[config.mk]
export PLATFORM = ihp-sg13g2
export DESIGN_NAME = regfile_wb_arbiter
export DESIGN_NICKNAME = d
export VERILOG_FILES = /design/src/rtl/regfile_pkg.sv /design/src/rtl/rr_arb2.sv /design/src/rtl/regfile_wb_arbiter.sv
export SDC_FILE = /design/constraint.sdc
export NUM_CORES = 1
export LEC_CHECK = 0
export BUFFER_PORTS_ARGS = -buffer_cell sg13g2_buf_2
export CORE_AREA = 20 20 221 224
export CTS_BUF_LIST = sg13g2_buf_4
export DETAILED_ROUTE_END_ITERATION = 12
export DIE_AREA = 0 0 241 244
export PLACE_DENSITY = 0.56
export SETUP_SLACK_MARGIN = 0.02
export SLEW_MARGIN = 20
export SYNTH_ARGS = -nofsm -noshare
export SYNTH_HDL_FRONTEND = slang
export SYNTH_SLANG_ARGS = --single-unit
export TNS_END_PERCENT = 1
[constraint.sdc]
create_clock -name clk -period 1.2 [get_ports clk]
set_clock_uncertainty 0.1 [all_clocks]
set_input_delay 0.06 -clock clk [delete_from_list [all_inputs] [get_ports clk]]
set_output_delay 0.06 -clock clk [all_outputs]
set_load 0.005 [all_outputs]
[src/rtl/regfile_pkg.sv]
// Shared definitions for the register-file writeback path: default widths,
// the hard-wired zero register address and the writeback requester encoding.
package regfile_pkg;

    localparam int ADDR_SIZE_DEF = 5;
    localparam int WORD_SIZE_DEF = 64;
    localparam int X0_ADDR       = 0;

    typedef enum logic {
        REQ_ALU = 1'b0,
        REQ_LSU = 1'b1
    } requester_t;

endpackage

[src/rtl/rr_arb2.sv]
// Two-requester round-robin arbiter; remembers the last winner so that a
// simultaneous request goes to the other side.
module rr_arb2
    import regfile_pkg::*;
(
    input  logic clk,
    input  logic rst,
    input  logic stall,
    input  logic req_alu,
    input  logic req_lsu,
    output logic grant_alu,
    output logic grant_lsu
);

    requester_t last_grant;
    logic       enable;

    assign enable    = !rst && !stall;
    assign grant_alu = enable && req_alu && (!req_lsu || last_grant == REQ_LSU);
    assign grant_lsu = enable && req_lsu && (!req_alu || last_grant == REQ_ALU);

    // After reset the pointer names the LSU, so the ALU wins the first tie.
    always_ff @(posedge clk) begin
        if (rst) begin
            last_grant <= REQ_LSU;
        end else if (grant_alu) begin
            last_grant <= REQ_ALU;
        end else if (grant_lsu) begin
            last_grant <= REQ_LSU;
        end
    end

endmodule

[src/rtl/regfile_wb_arbiter.sv]
// Shares the single reg_file write port between the ALU and LSU writeback paths.
// Define WB_BYPASS_EN to forward the in-flight write onto the read data outputs.
module regfile_wb_arbiter
    import regfile_pkg::*;
#(
    parameter int ADDR_SIZE = ADDR_SIZE_DEF,
    parameter int WORD_SIZE = WORD_SIZE_DEF,
    parameter int CNT_W     = 16
) (
    input  logic                 clk,
    input  logic                 rst,
    input  logic                 wb_stall,
    input  logic                 alu_valid,
    output logic                 alu_ready,
    input  logic [ADDR_SIZE-1:0] alu_addr,
    input  logic [WORD_SIZE-1:0] alu_data,
    input  logic                 lsu_valid,
    output logic                 lsu_ready,
    input  logic [ADDR_SIZE-1:0] lsu_addr,
    input  logic [WORD_SIZE-1:0] lsu_data,
    output logic                 RegWrite,
    output logic [ADDR_SIZE-1:0] wr_add,
    output logic [WORD_SIZE-1:0] wr_data,
    input  logic [ADDR_SIZE-1:0] rd_addr1,
    input  logic [ADDR_SIZE-1:0] rd_addr2,
    input  logic [WORD_SIZE-1:0] rf_data1,
    input  logic [WORD_SIZE-1:0] rf_data2,
    output logic [WORD_SIZE-1:0] fwd_data1,
    output logic [WORD_SIZE-1:0] fwd_data2,
    output logic [CNT_W-1:0]     conflict_cnt
);

    localparam logic [ADDR_SIZE-1:0] ZERO_REG = ADDR_SIZE'(X0_ADDR);

    rr_arb2 u_arb (
        .clk       (clk),
        .rst       (rst),
        .stall     (wb_stall),
        .req_alu   (alu_valid),
        .req_lsu   (lsu_valid),
        .grant_alu (alu_ready),
        .grant_lsu (lsu_ready)
    );

    // Writes aimed at x0 are accepted from the requester but never reach reg_file.
    always_ff @(posedge clk) begin
        if (rst) begin
            RegWrite     <= 1'b0;
            wr_add       <= '0;
            wr_data      <= '0;
            conflict_cnt <= '0;
        end else begin
            RegWrite <= (alu_ready && alu_addr != ZERO_REG) ||
                        (lsu_ready && lsu_addr != ZERO_REG);
            if (alu_ready) begin
                wr_add  <= alu_addr;
                wr_data <= alu_data;
            end else if (lsu_ready) begin
                wr_add  <= lsu_addr;
                wr_data <= lsu_data;
            end
            if (alu_valid && lsu_valid && !wb_stall && conflict_cnt != {CNT_W{1'b1}}) begin
                conflict_cnt <= conflict_cnt + 1'b1;
            end
        end
    end

`ifdef WB_BYPASS_EN
    always_comb begin
        fwd_data1 = rf_data1;
        fwd_data2 = rf_data2;
        if (RegWrite && wr_add == rd_addr1 && rd_addr1 != ZERO_REG) begin
            fwd_data1 = wr_data;
        end
        if (RegWrite && wr_add == rd_addr2 && rd_addr2 != ZERO_REG) begin
            fwd_data2 = wr_data;
        end
    end
`else
    logic unused_rd_addr;

    assign unused_rd_addr = ^{rd_addr1, rd_addr2};
    assign fwd_data1      = rf_data1;
    assign fwd_data2      = rf_data2;
`endif

endmodule

==> results of run 1 <==
cells by family (layout without fill, tap and decap cells):
family | after synthesis | after routing | synth area share
AOI/OAI and AO/OA | 88 | 88 | 0.08042
other | 1 | 87 | 0.0007278
DFF | 87 | 87 | 0.4274
muxes | 5 | 5 | 0.009098
buffers and inverters | 199 | 543 | 0.1492
and+or+nand+nor | 341 | 341 | 0.3332
cell type report:
class                   instances  area, um^2  share of cell area
multi-input cells             434        4436              0.2828
repair buffers                502        5958              0.3798
clock inverters                15       81.65            0.005204
flip-flops and latches         87        4271              0.2722
clock buffers                  17       246.8             0.01573
tie cells                      87       631.4             0.04025
inverters                       9       63.50            0.004048
per-layer routing:
| metal | vias to the layer above | GRT usage |
|---|---|---|
| Metal2 | 2918 | 0.1794 |
| Metal5 | - | 0 |
| Metal1 | 3180 | - |
| Metal3 | 173 | 0.1060 |
| Metal4 | 0 | 0.005039 |
repair_timing:
item | in CTS | in global routing
endpoints found under the hold margin | 75 | 0
endpoints found under the setup margin | 11 | 71
hold buffers | 142 | 0
pin swaps | 1 | 11
setup buffers | 5 | 9
resized for setup | 25 | 59
power breakdown:
part | internal (mW) | switching [mW]
Combinational | 0.765 | 0.536
Sequential | 4.10 | 0.0558
Clock | 0.557 | 0.773
Total | 5.43 | 1.36
through the flow:
step                      setup WS, ns  setup TNS [ns]  instances
after floorplan              -0.004615        -0.01846        807
after global placement       0.0005151               0        965
after detailed placement     0.0009669               0        965
after CTS                      0.01287               0       1142
after global routing          -0.05225         -0.5085       1151
final                          0.03808               0       1151
worst paths after layout:
check                           cells past startpoint                     startpoint  slack (ns)                            to
worst min-delay path                                0                   rf_data1[12]        0.02                 fwd_data1[12]
worst min register to register                      2   conflict_cnt[6]$_SDFFE_PP0P_        0.23  conflict_cnt[6]$_SDFFE_PP0P_
worst max register to register                      8  u_arb.last_grant$_SDFFE_PP1P_        0.04      wr_data[26]$_SDFFE_PP0P_
worst max-delay path                                8  u_arb.last_grant$_SDFFE_PP1P_        0.04      wr_data[26]$_SDFFE_PP0P_
worst max-delay path: cells and delay by family (launching register included):
family / cells / cell delay [ns]
buffers and inverters: 4 / 0.40
AND/OR/NAND/NOR: 4 / 0.35
flip-flops: 1 / 0.20
layout by cell type (no fill, tap or decap), types with 6 or more instances in the layout:
cell,netlist,final
dfrbpq_1,87,82
buf_4,2,34
buf_8,1,22
nor2b_1,6,6
nor4_2,7,8
buf_1,172,61
nor2_1,83,79
and3_1,70,70
tiehi,1,87
o21ai_1,75,75
nor3_1,76,50
inv_1,8,22
buf_2,15,258
nand3_1,74,74
a21oi_1,12,12
nor3_2,2,28
dlygate4sd3_1,0,142
flip-flops by register name, indices dropped and copies added (netlist names):
name / cells
wr_add: 5
u_arb.last_grant: 1
RegWrite: 1
conflict_cnt: 16
wr_data: 64
==> impl_results.md, run 1 <==
* Status: complete, but fails checks
* Violated checks: max-fanout violations
* Tcrit/Tclk final at 0.9683
* Initial antenna violation count at 0
* Pin count of the biggest net entering global routing at 17
* Yosys reg bits at 87
* Fin. max-slew vios at 0
* Worst path max stage delay at 0.20 ns
* Hold Crit Class: input pin to output port
* DR iter-0 viols at between 400 and 500
* Synth top area cells: dfrbpq_1, buf_1, and3_1
* Post-DRT Antenna Nets at 0
* Final nets at 1419
* Worst Tran Pin Value at 0.3051 ns
* First-pass GRT wire length at 46270 um
* Final Setup Violations at 0
* Critical path startpoint category: flip-flop
* Netlist cell types at 29
* Via-to-Cell Ratio at 5.448
* CTS tree: done
* Starting utilization of the core area at 0.2481
* Top Ports at about 500
* Clk buf depth at 2
* Critical Path Slowest Stage Cell: dfrbpq_2
* Unrepaired setup endpoints after global routing: true
* Crit Path Max Fanout at 8
* Critical path cell sequence: nand2b_1 -> nand3_1 -> buf_8 -> buf_8 -> buf_8 -> buf_2 -> and3_1 -> nor3_1
* N_taps at 0
* Row Count at 53
* Pwr Total at 6.794 mW
* Routed wl Metal4 at 1254 um
* DRC at 0
* Mean Syn Cell Area at between 10 and 15 um^2
* Ratio of cells with drive above 1 in the final layout at 0.3189
* Area grow syn2layout at 57.33%
* Vias in the first global route at 6416
* Worst setup EP type: flip-flop
* Post-Syn Area at between 0.009 and 0.01 mm^2
* Clk Latency, worst-skew pair at 0.30 ns
* N_diodes at 0
* Post-synth top area cell: dfrbpq_1
* Register area share after synthesis at 0.4274
* DP Wirelength at 24420 um
* Leak at between 1500 and 2000 nW
* Worst-path clk slew at 0.05 ns
* Max cap viols at 0
* Die height at 244 um
* Minimum clock period at 1.162 ns
* DR WL Metal3 at 13460 um
* H-tree Lvls at 4
* Die area at 0.05880 mm^2
* Root Driver: buf_4
* Worst path most repeated cell: buf_8
* Total grt overflow at 0
* Post-synth top area share at 0.4274
* Worst vdd ir at 7774 uV
* Number of iterations in the first detailed-routing pass at 4
* Max-fanout violation count at 1
* Wl on Metal2 at 17710 um
* Commonest cells post-synth: buf_1, dfrbpq_1, nor2_1
* Setup Crit Path Kind: flip-flop to flip-flop
* Routed WL per cell at approximately 28 um
* Syn Inst Count at 721
* Dpl cell area at 0.01244 mm^2
* DR vias at 6271
* Count leader, synth: buf_1
* Fmax at between 800 and 900 MHz
* Max-slew headroom at 0.8783
* Gpl congestion at approximately 0.54
* Final Util at 0.3903
* Synth Warn # at 1
* CTS sink cnt at 87
* Pwr per Cell Area at 433.0 mW/mm^2
* Uppermost routed layer: Metal4
* Core area at 0.04020 mm^2
* Final-report hold violation count at 0
* I/O Buffers at 230
* Final Cell Area at 0.01569 mm^2
* Layout fillers at 2522
* Routed wire length at 32430 um
* GRT Total Usage at 0.07032
* CP Data Arrival Time at 1.23 ns
* Num CTS Buffers at 17
* Top FF cell, synth: dfrbpq_1
* Required time worst endpoint at 1.27 ns
* Die W at 241 um
* Hold slack at about 0.02 ns
Note: power is estimated with default switching activity, not from simulation.
==> run 2: changes to the inputs <==
--- a/config.mk
+++ b/config.mk
@@ -6,10 +6,10 @@
 export NUM_CORES = 1
 export LEC_CHECK = 0
 export BUFFER_PORTS_ARGS = -buffer_cell sg13g2_buf_2
-export CORE_AREA = 20 20 221 224
+export CORE_AREA = 25 25 226 229
 export CTS_BUF_LIST = sg13g2_buf_4
 export DETAILED_ROUTE_END_ITERATION = 12
-export DIE_AREA = 0 0 241 244
+export DIE_AREA = 0 0 251 254
 export PLACE_DENSITY = 0.56
 export SETUP_SLACK_MARGIN = 0.02
 export SLEW_MARGIN = 20
==> impl_results.md, run 2 (synthesized netlist as in run 1, its figures left out) <==
* Setup ws final at 0.001158 ns (-0.03693 ns)
* Worst Tran Pin Value at 0.2397 ns (-0.06537 ns)
* Final Util at 0.3884 (-0.001869)
* Minimum clock period at 1.199 ns (+0.03693 ns)
* Routed wire length at 34460 um (+6.2%)
* DR vias at 6233 (-0.61%)
* Max-slew headroom at 0.9044 (+0.02607)
* Pin count of the biggest net entering global routing at 17 (unchanged)
* Final TNS setup at 0 ns (unchanged)
* R2R setup slack at 0.01 ns (-0.03 ns)
* Sequential Power Share at 0.606 (-0.006)
* Leak at 1648 nW (-0.33%)
* FF-to-FF Start: u_arb.last_grant$_SDFFE_PP1P_
* Num CTS Buffers at 17 (unchanged)
* Biggest register: wr_data
* Logic pwr share at 0.192 (about the same)
* N_taps at 0 (unchanged)
* Crit Reg-Reg Endpoint: wr_data[41]$_SDFFE_PP0P_
* Core area at 0.04010 mm^2 (-0.24%)
* Die W at 251 um (+4.1%)
* H-tree Lvls at 4 (unchanged)
* Crit Path Max Fanout at 7 (-1)
* Pwr per Cell Area at 440.3 mW/mm^2 (+1.7%)
* Fmax at 834.1 MHz (-3.1%)
* Critical path startpoint category: input pin
* Fin. max-slew vios at 0 (unchanged)
* DP Wirelength at 25730 um (+5.4%)
* Commonest non-fill, non-tap cell in the layout: buf_2
* Highest-count cells in the layout ignoring fill and taps: buf_2, dlygate4sd3_1, tiehi, dfrbpq_1, nor2_1
* HP Start: rf_data1[38]
* Required time worst endpoint at 1.04 ns (-0.23 ns)
* Ratio of cells with drive above 1 in the final layout at 0.3126 (-0.006244)
* DR iter-0 viols at 424 (+3.9%)
* I/O Buffers at 230 (unchanged)
* N_diodes at 0 (unchanged)
* Clk buf depth at 2 (unchanged)
* Max-fanout violation count at 1 (unchanged)
* DP Cell Count at 960 (-0.52%)
* Final Cell Area at 0.01558 mm^2 (-0.72%)
* Worst vdd ir at 3749 uV (-52%)
* Die area at 0.06375 mm^2 (+8.4%)
* Die height at 254 um (+4.1%)
* Non-Filler Instances at 1142 (-0.78%)
* Hold Crit Class: input pin to output port
* Sw Ratio at 0.2080 (+0.007087)
* Worst setup EP type: output port
* Top Ports at 497 (unchanged)
* Max cap viols at 0 (unchanged)
* WHS Endpoint: fwd_data1[38]
* Clk Latency, worst-skew pair at 0.31 ns (about the same)
* R2R depth at 8 (unchanged)
* Row Count at 53 (unchanged)
* Regs by FF count: wr_data (64), conflict_cnt (16), wr_add (5)
* Largest register FFs at 64 (unchanged)
* DRC at 0 (unchanged)
* Post-DRT Antenna Nets at 0 (unchanged)
* Setup Crit Path Kind: input pin to output port
* Gpl congestion at 0.5814 (+6.9%)
* Vias in the first global route at 6555 (+2.2%)
* CTS sink cnt at 87 (unchanged)
* Unrepaired setup endpoints after global routing: true
* Total grt overflow at 0 (unchanged)
* Initial antenna violation count at 0 (unchanged)
* Starting utilization of the core area at 0.2487 (+0.0005949)
* Dpl cell area at 0.01245 mm^2 (+0.12%)
* GRT Total Usage at 0.07027 (about the same)
* Hold path depth at 0 (unchanged)
* Final nets at 1410 (-0.63%)
* Violated checks: max-fanout violations
* First-pass GRT wire length at 49360 um (+6.7%)
* Tcrit/Tclk final at 0.9990 (+0.03077)
* Dpl ws at 0.0004458 ns (-0.0005211 ns)
* Via-to-Cell Ratio at 5.458 (+0.18%)
* CTS tree: done
* Root Driver: buf_4
* Pwr Total at 6.859 mW (+0.96%)
* Clock Power Share at 0.202 (+0.006)
* Routed WL per cell at 30.17 um (+7.1%)
* Number of iterations in the first detailed-routing pass at 5 (+1)
* CP Data Arrival Time at 1.04 ns (-0.19 ns)
* Final-report hold violation count at 0 (unchanged)
* Switching power at 1.427 mW (+4.5%)
* Hold slack at 0.02000 ns (-0.0000003000 ns)
* P_int at 5.431 mW (about the same)
* Area grow syn2layout at 56.20%
* Status: complete, but fails checks
* Final Setup Violations at 0 (unchanged)
-- run 2: cell types whose count changed in the layout (fill, tap and decap cells not counted), sizes merged --
cell / before / now
dlygate4sd3: 142 / 144
buf: 377 / 366
-- run 2: routing by layer --
layer / up-vias / part of all wire / track usage / wire length, um
Metal5: - / 0 / 0 / 0
Metal2: 2872 / 0.54 / 0.1735 / 18540
Metal3: 191 / 0.41 / 0.1063 / 14260
Metal4: 0 / 0.048 / 0.008264 / 1664
Metal1: 3170 / - / - / -
-- run 2: worst max-delay path by stage --
stage | from | end | slack [ns] | cells after the start
2_1_floorplan | conflict_cnt[3]$_SDFFE_PP0P_ | conflict_cnt[11]$_SDFFE_PP0P_ | -0.005 | 5
3_3_place_gp | u_arb.last_grant$_SDFFE_PP1P_ | wr_data[8]$_SDFFE_PP0P_ | 0.03 | 6
3_5_place_dp | u_arb.last_grant$_SDFFE_PP1P_ | wr_data[7]$_SDFFE_PP0P_ | 0.0004 | 6
4_1_cts | u_arb.last_grant$_SDFFE_PP1P_ | alu_ready | -0.007 | 7
5_1_grt | u_arb.last_grant$_SDFFE_PP1P_ | alu_ready | -0.08 | 7
6_report | rst | lsu_ready | 0.001 | 6
-- run 2: final cells by class --
cell class | instances | area (um^2)
tie cells | 87 | 631.4
inverters | 9 | 63.50
repair buffers | 493 | 5906
clock inverters | 15 | 81.65
fillers | 2551 | 24520
multi-input cells | 434 | 4378
clock buffers | 17 | 246.8
flip-flops and latches | 87 | 4269
-- run 2: worst max-delay path, stage by stage --
cell           delay [ns]
buf_2                0.08
dlygate4sd3_1        0.39
buf_2                0.12
buf_1                0.16
nor3_2               0.12
buf_2                0.11
-- run 2: power by group through the flow --
stage	sequential, mW	combinational, mW	clock [mW]
after floorplan	4.21	0.506	0
after global placement	4.21	0.949	0
after detailed placement	4.22	0.946	0
after CTS	4.16	1.27	1.43
after global routing	4.16	1.43	1.55
final	4.16	1.32	1.39
-- run 2: repair_timing --
item | 4_1_cts | 5_1_grt
endpoints found under the setup margin | 9 | 79
cloned | 0 | 0
hold buffers | 144 | 0
hold endpoints to repair | 80 | 0
setup buffers | 5 | 1
gates resized for setup | 18 | 53
pin swaps | 1 | 3
